This run uses the IHP SG13G2 PDK with a modified .lib file. The gates' delay, capacitance and power values were changed, so the results differ from those of the original IHP SG13G2. The other PDK files (.lef, .gds, wire RC) are unchanged.

$ cat config.mk
export PLATFORM = ihp-sg13g2
export DESIGN_NAME = fifo_to_nvme_reader
export DESIGN_NICKNAME = d
export VERILOG_FILES = /design/src/rtl/fifo_to_nvme_reader.sv
export SDC_FILE = /design/constraint.sdc
export NUM_CORES = 2
export LEC_CHECK = 0
export ABC_AREA = 1
export BUFFER_PORTS_ARGS = -buffer_cell sg13g2_buf_2
export CAP_MARGIN = 15
export CORE_MARGIN = 25
export CORE_UTILIZATION = 40
export CTS_BUF_LIST = sg13g2_buf_4
export DETAILED_ROUTE_END_ITERATION = 16
export GPL_ROUTABILITY_DRIVEN = 0
export HOLD_SLACK_MARGIN = 0.1
export LIB_FILES = /design/modified/sg13g2_stdcell_typ_1p20V_25C.lib
export PLACE_DENSITY = 0.71
export SLEW_MARGIN = 40
export SYNTH_ARGS = -nofsm -noshare
export SYNTH_HDL_FRONTEND = slang
export SYNTH_SLANG_ARGS = --single-unit
export TNS_END_PERCENT = 1
$ cat constraint.sdc
create_clock -name rdclk -period 11.9 [get_ports rdclk]
set_input_delay 0 -clock rdclk [delete_from_list [all_inputs] [get_ports rdclk]]
set_output_delay 0 -clock rdclk [all_outputs]
set_load 0.02 [all_outputs]
$ cat src/rtl/fifo_to_nvme_reader.sv
// Drain engine for the single-entry NVMe CDC FIFO: pops one wide entry, checks its header,
// and streams its payload out as BEAT_WIDTH beats on a valid/ready interface.
module fifo_to_nvme_reader #(
  parameter int unsigned DATA_WIDTH = 771,
  parameter int unsigned BEAT_WIDTH = 256,
  parameter int unsigned MAX_BEATS  = 3,
  parameter int unsigned CNT_WIDTH  = 16
) (
  input  logic                  rdclk,
  input  logic                  aclr,
  input  logic                  rdempty,
  input  logic [DATA_WIDTH-1:0] q,
  output logic                  rdreq,
  output logic [BEAT_WIDTH-1:0] beat_data,
  output logic                  beat_valid,
  input  logic                  beat_ready,
  output logic                  beat_last,
  output logic                  err_pulse,
  output logic [CNT_WIDTH-1:0]  entry_count,
  output logic                  busy
);

  typedef enum logic [1:0] {StIdle, StLoad, StSend} state_e;

  state_e                state_q, state_d;
  logic [DATA_WIDTH-1:0] hold_q;
  logic [1:0]            idx_q;
  logic                  err_q;
  logic [CNT_WIDTH-1:0]  count_q;

  logic [1:0] q_nm1;
  logic [1:0] hold_nm1;
  logic       hold_last;
  logic       at_last_beat;

  assign q_nm1        = q[DATA_WIDTH-2:DATA_WIDTH-3];
  assign hold_nm1     = hold_q[DATA_WIDTH-2:DATA_WIDTH-3];
  assign hold_last    = hold_q[DATA_WIDTH-1];
  assign at_last_beat = (idx_q == hold_nm1);

  always_comb begin
    state_d    = state_q;
    rdreq      = 1'b0;
    beat_valid = 1'b0;
    beat_last  = 1'b0;
    unique case (state_q)
      StIdle: begin
        // Gated by aclr so the pop request is also forced low while in reset.
        rdreq = !rdempty && !aclr;
        if (!rdempty) state_d = StLoad;
      end
      StLoad: begin
        state_d = (q_nm1 == 2'b11) ? StIdle : StSend;
      end
      StSend: begin
        beat_valid = 1'b1;
        beat_last  = at_last_beat && hold_last;
        if (beat_ready && at_last_beat) state_d = StIdle;
      end
      default: state_d = StIdle;
    endcase
  end

  always_comb begin
    beat_data = '0;
    for (int i = 0; i < MAX_BEATS; i++) begin
      if (idx_q == 2'(i)) beat_data = hold_q[i*BEAT_WIDTH +: BEAT_WIDTH];
    end
  end

  always_ff @(posedge rdclk or posedge aclr) begin
    if (aclr) begin
      state_q <= StIdle;
      hold_q  <= '0;
      idx_q   <= '0;
      err_q   <= 1'b0;
      count_q <= '0;
    end else begin
      state_q <= state_d;
      err_q   <= (state_q == StLoad) && (q_nm1 == 2'b11);
      if (state_q == StLoad) begin
        hold_q <= q;
        idx_q  <= '0;
      end else if (state_q == StSend && beat_ready) begin
        if (at_last_beat) count_q <= count_q + CNT_WIDTH'(1);
        else              idx_q   <= idx_q + 2'd1;
      end
    end
  end

  assign err_pulse   = err_q;
  assign entry_count = count_q;
  assign busy        = (state_q != StIdle);

endmodule

$ cat ihp-sg13g2_excerpts/config.mk
# Some lines of ihp-sg13g2/config.mk
# A value set with ?= is a default, which the design's own settings replace.
export DONT_USE_CELLS += \
sg13g2_lgcp_1 \
sg13g2_sighold \
sg13g2_slgcp_1 \
sg13g2_dfrbp_2
export IO_PLACER_V ?= Metal2
export IO_PLACER_H ?= Metal3
export CORE_MARGIN ?= 17.5
export PLACE_DENSITY ?= 0.65
export MIN_ROUTING_LAYER    ?= Metal2
export MAX_ROUTING_LAYER    ?= Metal5
$ cat ihp-sg13g2_excerpts/tech.lef
# Some lines of ihp-sg13g2/lef/sg13g2_tech.lef
LAYER Metal2
  TYPE ROUTING ;
  DIRECTION VERTICAL ;
  PITCH 0.48 ;
  WIDTH 0.20 ;
END Metal2
LAYER Metal3
  TYPE ROUTING ;
  DIRECTION HORIZONTAL ;
  PITCH 0.42 ;
  WIDTH 0.20 ;
END Metal3
LAYER Metal4
  TYPE ROUTING ;
  DIRECTION VERTICAL ;
  PITCH 0.48 ;
  WIDTH 0.20 ;
END Metal4
LAYER Metal5
  TYPE ROUTING ;
  DIRECTION HORIZONTAL ;
  PITCH 0.42 ;
  WIDTH 0.20 ;
END Metal5
# Some lines of ihp-sg13g2/lef/sg13g2_stdcell.lef
SITE CoreSite
  CLASS CORE ;
  SIZE 0.48 BY 3.78 ;
END CoreSite
$ cat ihp-sg13g2_excerpts/setRC.tcl
# Some lines of ihp-sg13g2/setRC.tcl
# kohm/um and pF/um, for estimates until the routed wires are extracted.
set_layer_rc -layer Metal2 -resistance 2.53519E-03 -capacitance 1.69121E-04
set_layer_rc -layer Metal3 -resistance 1.54329E-03 -capacitance 1.82832E-04
set_layer_rc -layer Metal4 -resistance 6.31424E-04 -capacitance 1.66454E-04
set_layer_rc -layer Metal5 -resistance 6.84051E-04 -capacitance 8.57431E-05
set_wire_rc -signal -resistance 2.07259E-03 -capacitance 1.73072E-04
set_wire_rc -clock -resistance 2.48603E-03 -capacitance 1.44812E-04
$ cat ihp-sg13g2_excerpts/modified/cells.lib
/* Modified .lib (not the original IHP SG13G2 values) */
/* Excerpt of the modified library that the flow read. Cells: for some kinds of gate, the type with
   the most total area after synthesis. It also covers part of the worst setup path after layout.
   Delay tables are given for some arcs of that path, cut to the rows and columns near its slews and
   loads. Further tables are examples, with their first few index points only. Everything else is
   left out. */
/* /design/modified/sg13g2_stdcell_typ_1p20V_25C.lib (modified) */
library (sg13g2_stdcell_typ_1p20V_25C) {
  delay_model : table_lookup;
  capacitive_load_unit (1,pf);
  leakage_power_unit : "1pW";
  time_unit : "1ns";
  voltage_unit : "1V";
  input_threshold_pct_fall : 50;
  input_threshold_pct_rise : 50;
  nom_voltage : 1.2;
  output_threshold_pct_fall : 50;
  output_threshold_pct_rise : 50;
  slew_lower_threshold_pct_fall : 20;
  slew_lower_threshold_pct_rise : 20;
  slew_upper_threshold_pct_fall : 80;
  slew_upper_threshold_pct_rise : 80;
  power_lut_template (POWER_7x7ds1) {
    variable_1 : input_transition_time;
    variable_2 : total_output_net_capacitance;
  }
  lu_table_template (TIMING_DELAY_7x7ds1) {
    variable_1 : input_net_transition;
    variable_2 : total_output_net_capacitance;
  }
  power_lut_template (passive_POWER_7x1ds1) {
    variable_1 : input_transition_time;
  }
  cell (sg13g2_a22oi_1) {
    area : 10.8486;
    cell_leakage_power : 304.114;
    pin (Y) {
      direction : "output";
      function : "!((A1*A2)+(B1*B2))";
      timing () {
        related_pin : "A1";
        timing_sense : negative_unate;
        timing_type : combinational;
        cell_rise (TIMING_DELAY_7x7ds1) {
          index_1 ("0.0186, 0.0966, 0.174");
          index_2 ("0.001, 0.0234");
          values ( \
            "0.0454233, 0.155862", \
            "0.0689035, 0.183839", \
            "0.0828664, 0.207126" \
          );
        }
      }
      internal_power () {
        related_pin : "B2";
        rise_power (POWER_7x7ds1) {
          index_1 ("0.0186, 0.0966");
          index_2 ("0.001, 0.0234");
          values ( \
            "0.00261978, 0.00286716", \
            "0.00235169, 0.00263824" \
          );
        }
      }
    }
    pin (A1) {
      direction : "input";
      capacitance : 0.00248289;
      rise_capacitance : 0.00246446;
      fall_capacitance : 0.00250132;
    }
    pin (A2) {
      direction : "input";
      capacitance : 0.00247655;
      rise_capacitance : 0.00251765;
      fall_capacitance : 0.00243546;
    }
    pin (B1) {
      direction : "input";
      capacitance : 0.0024303;
      rise_capacitance : 0.00254004;
      fall_capacitance : 0.00232056;
    }
    pin (B2) {
      direction : "input";
      capacitance : 0.00241231;
      rise_capacitance : 0.00246303;
      fall_capacitance : 0.0023616;
    }
  }
  cell (sg13g2_and3_1) {
    area : 12.7008;
    cell_leakage_power : 274.258;
    pin (X) {
      direction : "output";
      function : "(A*B*C)";
      timing () {
        related_pin : "A";
        timing_sense : positive_unate;
        timing_type : combinational;
        cell_rise (TIMING_DELAY_7x7ds1) {
          index_1 ("0.0186, 0.0966, 0.174");
          index_2 ("0.001, 0.0234, 0.039");
          values ( \
            "0.104284, 0.191989, 0.242986", \
            "0.141172, 0.229469, 0.2808", \
            "0.168025, 0.258102, 0.309459" \
          );
        }
      }
    }
    pin (A) {
      direction : "input";
      capacitance : 0.00218072;
      rise_capacitance : 0.0021746;
      fall_capacitance : 0.00218683;
    }
    pin (B) {
      direction : "input";
      capacitance : 0.00216239;
      rise_capacitance : 0.00219862;
      fall_capacitance : 0.00212617;
    }
    pin (C) {
      direction : "input";
      capacitance : 0.00216933;
      rise_capacitance : 0.00221588;
      fall_capacitance : 0.00212278;
    }
  }
  cell (sg13g2_buf_1) {
    area : 7.2576;
    cell_leakage_power : 230.563;
    pin (X) {
      direction : "output";
      function : "A";
      timing () {
        related_pin : "A";
        timing_sense : positive_unate;
        timing_type : combinational;
        cell_fall (TIMING_DELAY_7x7ds1) {
          index_1 ("0.0966, 0.174, 0.3294");
          index_2 ("0.0234, 0.039, 0.0648, 0.108, 0.18");
          values ( \
            "0.1464, 0.182398, 0.241561, 0.34043, 0.506366", \
            "0.168368, 0.204478, 0.263798, 0.362628, 0.527241", \
            "0.200427, 0.236439, 0.295825, 0.394688, 0.559527" \
          );
        }
      }
    }
    pin (A) {
      direction : "input";
      capacitance : 0.00192388;
      rise_capacitance : 0.00194882;
      fall_capacitance : 0.00189894;
    }
  }
  cell (sg13g2_buf_2) {
    area : 9.072;
    pin (X) {
      direction : "output";
      function : "A";
      timing () {
        related_pin : "A";
        timing_sense : positive_unate;
        timing_type : combinational;
        cell_rise (TIMING_DELAY_7x7ds1) {
          index_1 ("0.0966, 0.174");
          index_2 ("0.001, 0.0468, 0.078");
          values ( \
            "0.0963137, 0.169665, 0.214693", \
            "0.121265, 0.196142, 0.241239" \
          );
        }
      }
    }
    pin (A) {
      direction : "input";
      capacitance : 0.00222637;
      rise_capacitance : 0.00226355;
      fall_capacitance : 0.00218919;
    }
  }
  cell (sg13g2_dfrbpq_1) {
    area : 48.9888;
    cell_leakage_power : 1046.56;
    pin (Q) {
      direction : "output";
      function : "IQ";
      timing () {
        related_pin : "CLK";
        timing_sense : non_unate;
        timing_type : rising_edge;
        cell_rise (TIMING_DELAY_7x7ds1) {
          index_1 ("0.0186, 0.0966");
          index_2 ("0.001, 0.0234, 0.039");
          values ( \
            "0.232905, 0.330118, 0.394659", \
            "0.288886, 0.386956, 0.45167" \
          );
        }
      }
    }
    pin (CLK) {
      direction : "input";
      capacitance : 0.00279738;
      rise_capacitance : 0.00299904;
      fall_capacitance : 0.0025621;
      internal_power () {
        rise_power (passive_POWER_7x1ds1) {
          index_1 ("0.0186, 0.0966, 0.174");
          values ( \
            "0.0111573, 0.0107671, 0.0107938" \
          );
        }
      }
    }
    pin (D) {
      direction : "input";
      capacitance : 0.00143382;
      rise_capacitance : 0.00142363;
      fall_capacitance : 0.00144402;
    }
    pin (RESET_B) {
      direction : "input";
      capacitance : 0.00513753;
      rise_capacitance : 0.00514756;
      fall_capacitance : 0.00512916;
    }
    ff (IQ,IQN) {
      clear : "RESET_B'";
      clocked_on : "CLK";
      next_state : "D";
    }
  }
  cell (sg13g2_inv_1) {
    area : 5.4432;
    cell_leakage_power : 109.626;
    pin (Y) {
      direction : "output";
      function : "!(A)";
      timing () {
        related_pin : "A";
        timing_sense : negative_unate;
        timing_type : combinational;
        cell_fall (TIMING_DELAY_7x7ds1) {
          index_1 ("0.174, 0.3294, 0.6408");
          index_2 ("0.001, 0.0234, 0.039, 0.0648");
          values ( \
            "0.0433498, 0.13063, 0.168708, 0.223478", \
            "0.0550126, 0.174442, 0.223564, 0.290035", \
            "0.071007, 0.239159, 0.305716, 0.3936" \
          );
        }
      }
    }
    pin (A) {
      direction : "input";
      capacitance : 0.00318287;
      rise_capacitance : 0.00324031;
      fall_capacitance : 0.00312544;
    }
  }
  cell (sg13g2_mux2_1) {
    area : 18.144;
    cell_leakage_power : 342.411;
    pin (X) {
      direction : "output";
      function : "(!S*A0)+(S*A1)";
      timing () {
        related_pin : "A0";
        timing_sense : positive_unate;
        timing_type : combinational;
        cell_rise (TIMING_DELAY_7x7ds1) {
          index_1 ("0.0186, 0.0966, 0.174");
          index_2 ("0.001, 0.0234");
          values ( \
            "0.06221, 0.117818", \
            "0.0901744, 0.146045", \
            "0.109204, 0.165778" \
          );
        }
      }
      internal_power () {
        related_pin : "S";
        rise_power (POWER_7x7ds1) {
          index_1 ("0.0186, 0.0966, 0.174");
          index_2 ("0.001, 0.0234");
          values ( \
            "0.0108921, 0.0113488", \
            "0.0107825, 0.0112161", \
            "0.0107451, 0.0110937" \
          );
        }
      }
    }
    pin (A0) {
      direction : "input";
      capacitance : 0.00244688;
      rise_capacitance : 0.00248425;
      fall_capacitance : 0.00240951;
    }
    pin (A1) {
      direction : "input";
      capacitance : 0.00253846;
      rise_capacitance : 0.00257567;
      fall_capacitance : 0.00250124;
    }
    pin (S) {
      direction : "input";
      capacitance : 0.00444427;
      rise_capacitance : 0.004485;
      fall_capacitance : 0.00440355;
    }
  }
  cell (sg13g2_nand3_1) {
    area : 9.072;
    cell_leakage_power : 183.96;
    pin (Y) {
      direction : "output";
      function : "!(A*B*C)";
      timing () {
        related_pin : "A";
        timing_sense : negative_unate;
        timing_type : combinational;
        cell_rise (TIMING_DELAY_7x7ds1) {
          index_1 ("0.0186, 0.0966, 0.174");
          index_2 ("0.001, 0.0234");
          values ( \
            "0.0374032, 0.130505", \
            "0.0719695, 0.193257", \
            "0.089122, 0.243124" \
          );
        }
      }
    }
    pin (A) {
      direction : "input";
      capacitance : 0.0025342;
      rise_capacitance : 0.00256585;
      fall_capacitance : 0.00250254;
    }
    pin (B) {
      direction : "input";
      capacitance : 0.00264835;
      rise_capacitance : 0.00274112;
      fall_capacitance : 0.00255558;
    }
    pin (C) {
      direction : "input";
      capacitance : 0.00262167;
      rise_capacitance : 0.00272822;
      fall_capacitance : 0.00251512;
    }
  }
  cell (sg13g2_nor2_1) {
    area : 7.2576;
    cell_leakage_power : 164.189;
    pin (Y) {
      direction : "output";
      function : "!(A+B)";
      timing () {
        related_pin : "B";
        timing_sense : negative_unate;
        timing_type : combinational;
        cell_rise (TIMING_DELAY_7x7ds1) {
          index_1 ("0.0186, 0.0966");
          index_2 ("0.0234, 0.039, 0.0648");
          values ( \
            "0.201461, 0.309572, 0.48742", \
            "0.243826, 0.352057, 0.53059" \
          );
        }
      }
    }
    pin (A) {
      direction : "input";
      capacitance : 0.00343597;
      rise_capacitance : 0.00340376;
      fall_capacitance : 0.00346817;
    }
    pin (B) {
      direction : "input";
      capacitance : 0.00329854;
      rise_capacitance : 0.00338183;
      fall_capacitance : 0.00321523;
    }
  }
  cell (sg13g2_o21ai_1) {
    area : 9.072;
    cell_leakage_power : 316.6;
    pin (Y) {
      direction : "output";
      function : "!((A1+A2)*B1)";
      timing () {
        related_pin : "A2";
        timing_sense : negative_unate;
        timing_type : combinational;
        cell_rise (TIMING_DELAY_7x7ds1) {
          index_1 ("0.0966, 0.174, 0.3294");
          index_2 ("0.001, 0.0234");
          values ( \
            "0.0984451, 0.282231", \
            "0.121567, 0.32121", \
            "0.154925, 0.393671" \
          );
        }
      }
    }
    pin (A1) {
      direction : "input";
      capacitance : 0.00316926;
      rise_capacitance : 0.00325633;
      fall_capacitance : 0.00308218;
    }
    pin (A2) {
      direction : "input";
      capacitance : 0.00314016;
      rise_capacitance : 0.00331589;
      fall_capacitance : 0.00296444;
    }
    pin (B1) {
      direction : "input";
      capacitance : 0.00301705;
      rise_capacitance : 0.00310164;
      fall_capacitance : 0.00293246;
    }
  }
  cell (sg13g2_xnor2_1) {
    area : 14.5152;
    cell_leakage_power : 391.482;
    pin (Y) {
      direction : "output";
      function : "!(A^B)";
      timing () {
        related_pin : "A";
        timing_sense : non_unate;
        timing_type : combinational;
        cell_rise (TIMING_DELAY_7x7ds1) {
          index_1 ("0.0186, 0.0966");
          index_2 ("0.001, 0.0234");
          values ( \
            "0.0805062, 0.275894", \
            "0.121268, 0.323503" \
          );
        }
      }
    }
    pin (A) {
      direction : "input";
      capacitance : 0.00460987;
      rise_capacitance : 0.00463708;
      fall_capacitance : 0.00458265;
    }
    pin (B) {
      direction : "input";
      capacitance : 0.00417241;
      rise_capacitance : 0.00418988;
      fall_capacitance : 0.00415495;
    }
  }
}
The following results are with the modified .lib, not the original.
* The excerpt's cells in the synthesized netlist
** Instances and area
- dfrbpq_1 :: count 792, area 38799.1 um2
- mux2_1 :: count 514, area 9326.0 um2
- a22oi_1 :: count 258, area 2798.9 um2
- o21ai_1 :: count 257, area 2331.5 um2
- nor2_1 :: count 271, area 1966.8 um2
- inv_1 :: count 294, area 1600.3 um2
- buf_1 :: count 212, area 1538.6 um2
- xnor2_1 :: count 9, area 130.6 um2
- nand3_1 :: count 7, area 63.5 um2
- and3_1 :: count 1, area 12.7 um2
- other types (17) :: count 299, area 2817.8 um2
- total :: count 2914, area 61385.9 um2

* Cell delays on the worst setup path of the routed design
Loads are pin plus wire capacitance. Wire resistance can move a delay away from a plain table lookup.
** Launch
- Path kind :: reg-to-output
- Clock arrival at the launching flip-flop :: 0.6020 ns
** Arcs
- dfrbpq_1 :: timing arc CLK -> Q, transitions rise -> rise, input wire delay 0.0000 ns, input slew 0.0419 ns, fanout 7, load capacitance 0.0282 pF, arc delay 0.3670 ns, output arrival 0.9691 ns
- inv_1 :: timing arc A -> Y, transitions rise -> fall, input wire delay 0.0001 ns, input slew 0.1791 ns, fanout 1, load capacitance 0.0038 pF, arc delay 0.0550 ns, output arrival 1.0242 ns
- nor2_1 :: timing arc B -> Y, transitions fall -> rise, input wire delay 0.0000 ns, input slew 0.0384 ns, fanout 7, load capacitance 0.0474 pF, arc delay 0.3781 ns, output arrival 1.4023 ns
- inv_1 :: timing arc A -> Y, transitions rise -> fall, input wire delay 0.0012 ns, input slew 0.4783 ns, fanout 8, load capacitance 0.0558 pF, arc delay 0.3108 ns, output arrival 1.7143 ns
- buf_1 :: timing arc A -> X, transitions fall -> fall, input wire delay 0.0007 ns, input slew 0.2334 ns, fanout 6, load capacitance 0.0297 pF, arc delay 0.1947 ns, output arrival 1.9097 ns
- buf_1 :: timing arc A -> X, transitions fall -> fall, input wire delay 0.0006 ns, input slew 0.1027 ns, fanout 6, load capacitance 0.0683 pF, arc delay 0.2483 ns, output arrival 2.1586 ns
- buf_1 :: timing arc A -> X, transitions fall -> fall, input wire delay 0.0056 ns, input slew 0.2217 ns, fanout 8, load capacitance 0.0460 pF, arc delay 0.2298 ns, output arrival 2.3940 ns
- buf_1 :: timing arc A -> X, transitions fall -> fall, input wire delay 0.0010 ns, input slew 0.1525 ns, fanout 7, load capacitance 0.0453 pF, arc delay 0.2119 ns, output arrival 2.6069 ns
- buf_1 :: timing arc A -> X, transitions fall -> fall, input wire delay 0.0017 ns, input slew 0.1502 ns, fanout 8, load capacitance 0.0372 pF, arc delay 0.1928 ns, output arrival 2.8014 ns
- buf_1 :: timing arc A -> X, transitions fall -> fall, input wire delay 0.0006 ns, input slew 0.1250 ns, fanout 6, load capacitance 0.0356 pF, arc delay 0.1821 ns, output arrival 2.9841 ns
- buf_1 :: timing arc A -> X, transitions fall -> fall, input wire delay 0.0008 ns, input slew 0.1196 ns, fanout 6, load capacitance 0.0297 pF, arc delay 0.1672 ns, output arrival 3.1520 ns
- buf_1 :: timing arc A -> X, transitions fall -> fall, input wire delay 0.0004 ns, input slew 0.1012 ns, fanout 6, load capacitance 0.0347 pF, arc delay 0.1736 ns, output arrival 3.3260 ns
- o21ai_1 :: timing arc A2 -> Y, transitions fall -> rise, input wire delay 0.0004 ns, input slew 0.1167 ns, fanout 1, load capacitance 0.0092 pF, arc delay 0.1731 ns, output arrival 3.4995 ns
- buf_2 :: timing arc A -> X, transitions rise -> rise, input wire delay 0.0002 ns, input slew 0.1475 ns, fanout 1, load capacitance 0.0268 pF, arc delay 0.1544 ns, output arrival 3.6540 ns
** At the end point
- Data arrival time :: 3.6546 ns
- Required time :: 11.9000 ns
- Slack :: 8.2454 ns

The following results are with the modified .lib, not the original.
==> impl_metrics.json <==
{
  "final_common_cell": "dlygate4sd3_1",
  "dr.pass1.iters": 5,
  "synthesis.nets": 3689,
  "final_hold_viol_count": 0,
  "design.core.area_um2": 152000,
  "postCtsHoldBufs": 900,
  "yosysSeqAreaShare": 0.632,
  "final.setup_skew_ns": 0.0318,
  "fp.dieH_um": 442,
  "drv_fanout": 1,
  "die_w_um": 442,
  "rows": 103,
  "arrival_ns": 3.65,
  "cp_top_family": "buffers and inverters",
  "syn_inst": 2914,
  "drt_iter0_markers": 5373,
  "cap_violations": 0,
  "drt-metal2-wl_mm": 130,
  "dp_hpwl_mm": 150,
  "violations": "fanout limit",
  "cts.root.buffer_cell": "buf_4",
  "synth_top_area_frac": 0.632,
  "p_sw_uw": 3870,
  "io_pins": 1052,
  "cpMaxStageDelayCell": "nor2_1",
  "combPwrFrac": 0.372,
  "cts_setup_buffers": 0,
  "ys_ff_latch": 792,
  "port_buffers": 1051,
  "synth_top_area_cell": "dfrbpq_1",
  "drive_above_1_share": 0.214,
  "wl_mm": 273,
  "cts.clk_slew.worst_paths_ns": 0.06,
  "cts_buffers": 205,
  "worst_slew_pin_slew_ns": 0.571,
  "drc": 0,
  "cpMostUsedCell": "buf_1",
  "grt-ovfl-total": 0,
  "critPathBufInv": 11,
  "hold_path_class": "in2reg",
  "ys_warn_count": 1,
  "start_util": 0.403,
  "maxSlewHeadroom": 0.772,
  "whs_path_depth": 4,
  "ff2ff_path_depth": 11,
  "cp_cell_sequence": "inv_1, nor2_1, inv_1, buf_1, buf_1, buf_1, buf_1, buf_1, buf_1, buf_1, buf_1, o21ai_1, buf_2",
  "syn_area_per_cell_um2": 21.1,
  "grt_antenna_before_repair": 7,
  "final_nets": 6718,
  "track_usage": 0.135,
  "cp-start-kind": "flip-flop",
  "grt_pass1_vias": 34300,
  "taps": 0,
  "clkPwrFrac": 0.120,
  "synth.distinct_cells": 27,
  "setup.worst_path.end_class": "output port",
  "cts.sinks": 792,
  "wl_metal4_mm": 43.6,
  "power.leakage_uw": 8.57,
  "final_cell_mix": "dlygate4sd3_1 (1,548), buf_2 (1,051), dfrbpq_1 (792), mux2_1 (514), buf_1 (439)",
  "syn_to_final_growth_pct": 65.1,
  "finalCriticalPeriod_ns": 3.65,
  "max_stage_delay_ns": 0.38,
  "vias": 42000,
  "cts_resized": 0,
  "slew_violations": 0,
  "design.die.area_um2": 195000,
  "drtAntennaViolNets": 0,
  "cts_tree": "done",
  "grt_pass1_wl_mm": 297,
  "fin_setup_tns_ns": 0,
  "setup_viol": 0,
  "wl_per_cell_um": 45.2,
  "worstPathRequired_ns": 11.90,
  "dr_wl_metal3_mm": 98.6,
  "ys_top_cells_by_area": "dfrbpq_1 (63%), mux2_1 (15%), a22oi_1 (4.6%)",
  "grt_max_degree": 17,
  "p_int_uw": 7710,
  "htreeDepth": 5,
  "final_cells": 6050,
  "critical_path_class": "reg2out",
  "netSwitchingFraction": 0.334,
  "cts_max_path_buffers": 4,
  "worst-path-stages": 13,
  "power.density_nw_per_um2": 114,
  "status": "complete, but fails checks",
  "timing.final.crit_share": 0.307,
  "peakVddDrop_mv": 4.11,
  "vias_per_cell": 6.93,
  "rsz0062_at_grt": "no",
  "cp_max_fo": 8,
  "seqPwrFrac": 0.508,
  "netlist_area_um2": 61400,
  "fmax_mhz": 274,
  "place_inst": 4188,
  "clk-insertion-delay-late_ns": 0.63
}
## path summary, 6_finish.rpt
| check | from | slack [ns] | endpoint |
|---|---|---|---|
| max | idx_q[0] | 8.25 | beat_data[213] |
| min | q[769] | 0.16 | err_pulse |
| max reg2reg | state_q[0] | 8.98 | hold_q[648] |
| min reg2reg | hold_q[377] | 0.39 | hold_q[377] |
| max in group asynchronous | aclr | 9.53 | hold_q[647] |
| min in group asynchronous | aclr | 0.37 | hold_q[254] |
## state kept, by name, indices dropped and copies added (netlist names)
signal / cells
state_q: 2
entry_count: 16
hold_q: 771
idx_q: 2
err_pulse: 1
## power by group through the flow
stage          clock (uW)  combinational [uW]  sequential [uW]
2_1_floorplan           0                2280             5730
3_3_place_gp            0                3550             5770
3_5_place_dp            0                3590             5790
4_1_cts              1260                3760             5750
5_1_grt              1470                4530             5950
6_report             1390                4310             5890
## cell families (layout without fill, tap and decap cells)
kind of cell | count (synthesis) | count (layout) | share of synthesized area
AOI/OAI and AO/OA | 777 | 777 | 0.122
and+or+nand+nor | 310 | 310 | 0.0384
other | 0 | 6 | 0
DFF | 792 | 792 | 0.632
muxes | 514 | 514 | 0.152
buffers and inverters | 511 | 3641 | 0.0530
xor gates and xnor gates | 10 | 10 | 0.00236
## worst register-to-register path, delay by kind of cell, from the launching register on
| family | cells | stage delay [ns] |
|---|---|---|
| flip-flops | 1 | 0.30 |
| AND/OR/NAND/NOR | 1 | 0.33 |
| buffers and inverters | 9 | 1.96 |
| multiplexers | 1 | 0.20 |
## stage by stage
stage | power (uW) | worst slack [ns] | hold WS (ns) | cell area [um2] | util
after CTS | 10800 | 8.43 | -0.479 | 90800 | 0.596
after global routing | 12000 | 7.93 | 0.140 | 101000 | 0.666
after global placement | 9320 | 9.17 | 0.194 | 72500 | 0.476
final | 11600 | 8.25 | 0.155 | 101000 | 0.666
after detailed placement | 9370 | 9.09 | 0.194 | 72500 | 0.476
after floorplan | 8010 | 5.34 | 0.0706 | 61400 | -
## layer usage
layer   share of wire  GRT usage
Metal5         0.0031   0.000933
Metal4           0.16     0.0162
Metal2           0.48      0.340
Metal3           0.36      0.200
## area by class of cell
class | instances | area [um2]
Clock buffer | 209 | 3030
Clock inverter | 99 | 577
Inverter | 295 | 1610
Fill cell | 5742 | 50900
Timing Repair Buffer | 3038 | 38000
Sequential cell | 792 | 38800
Multi-Input combinational cell | 1611 | 19300
Antenna cell | 6 | 32.7
## cells in the mapped netlist
cell type	instances
nor2_1	271
buf_4	1
nand2_2	3
inv_1	294
nand3_1	7
o21ai_1	257
buf_1	212
a21oi_1	262
nand2b_1	1
nor2_2	3
nor3_1	8
nand2_1	7
and3_1	1
nor2b_2	1
mux2_1	514
buf_16	1
a22oi_1	258
buf_8	2
nor4_1	1
nor3_2	2
xnor2_1	9
dfrbpq_1	792
nor2b_1	3
and2_1	1
inv_2	1
nor4_2	1
xor2_1	1
No activity file was read; power rests on OpenSTA's default activity.
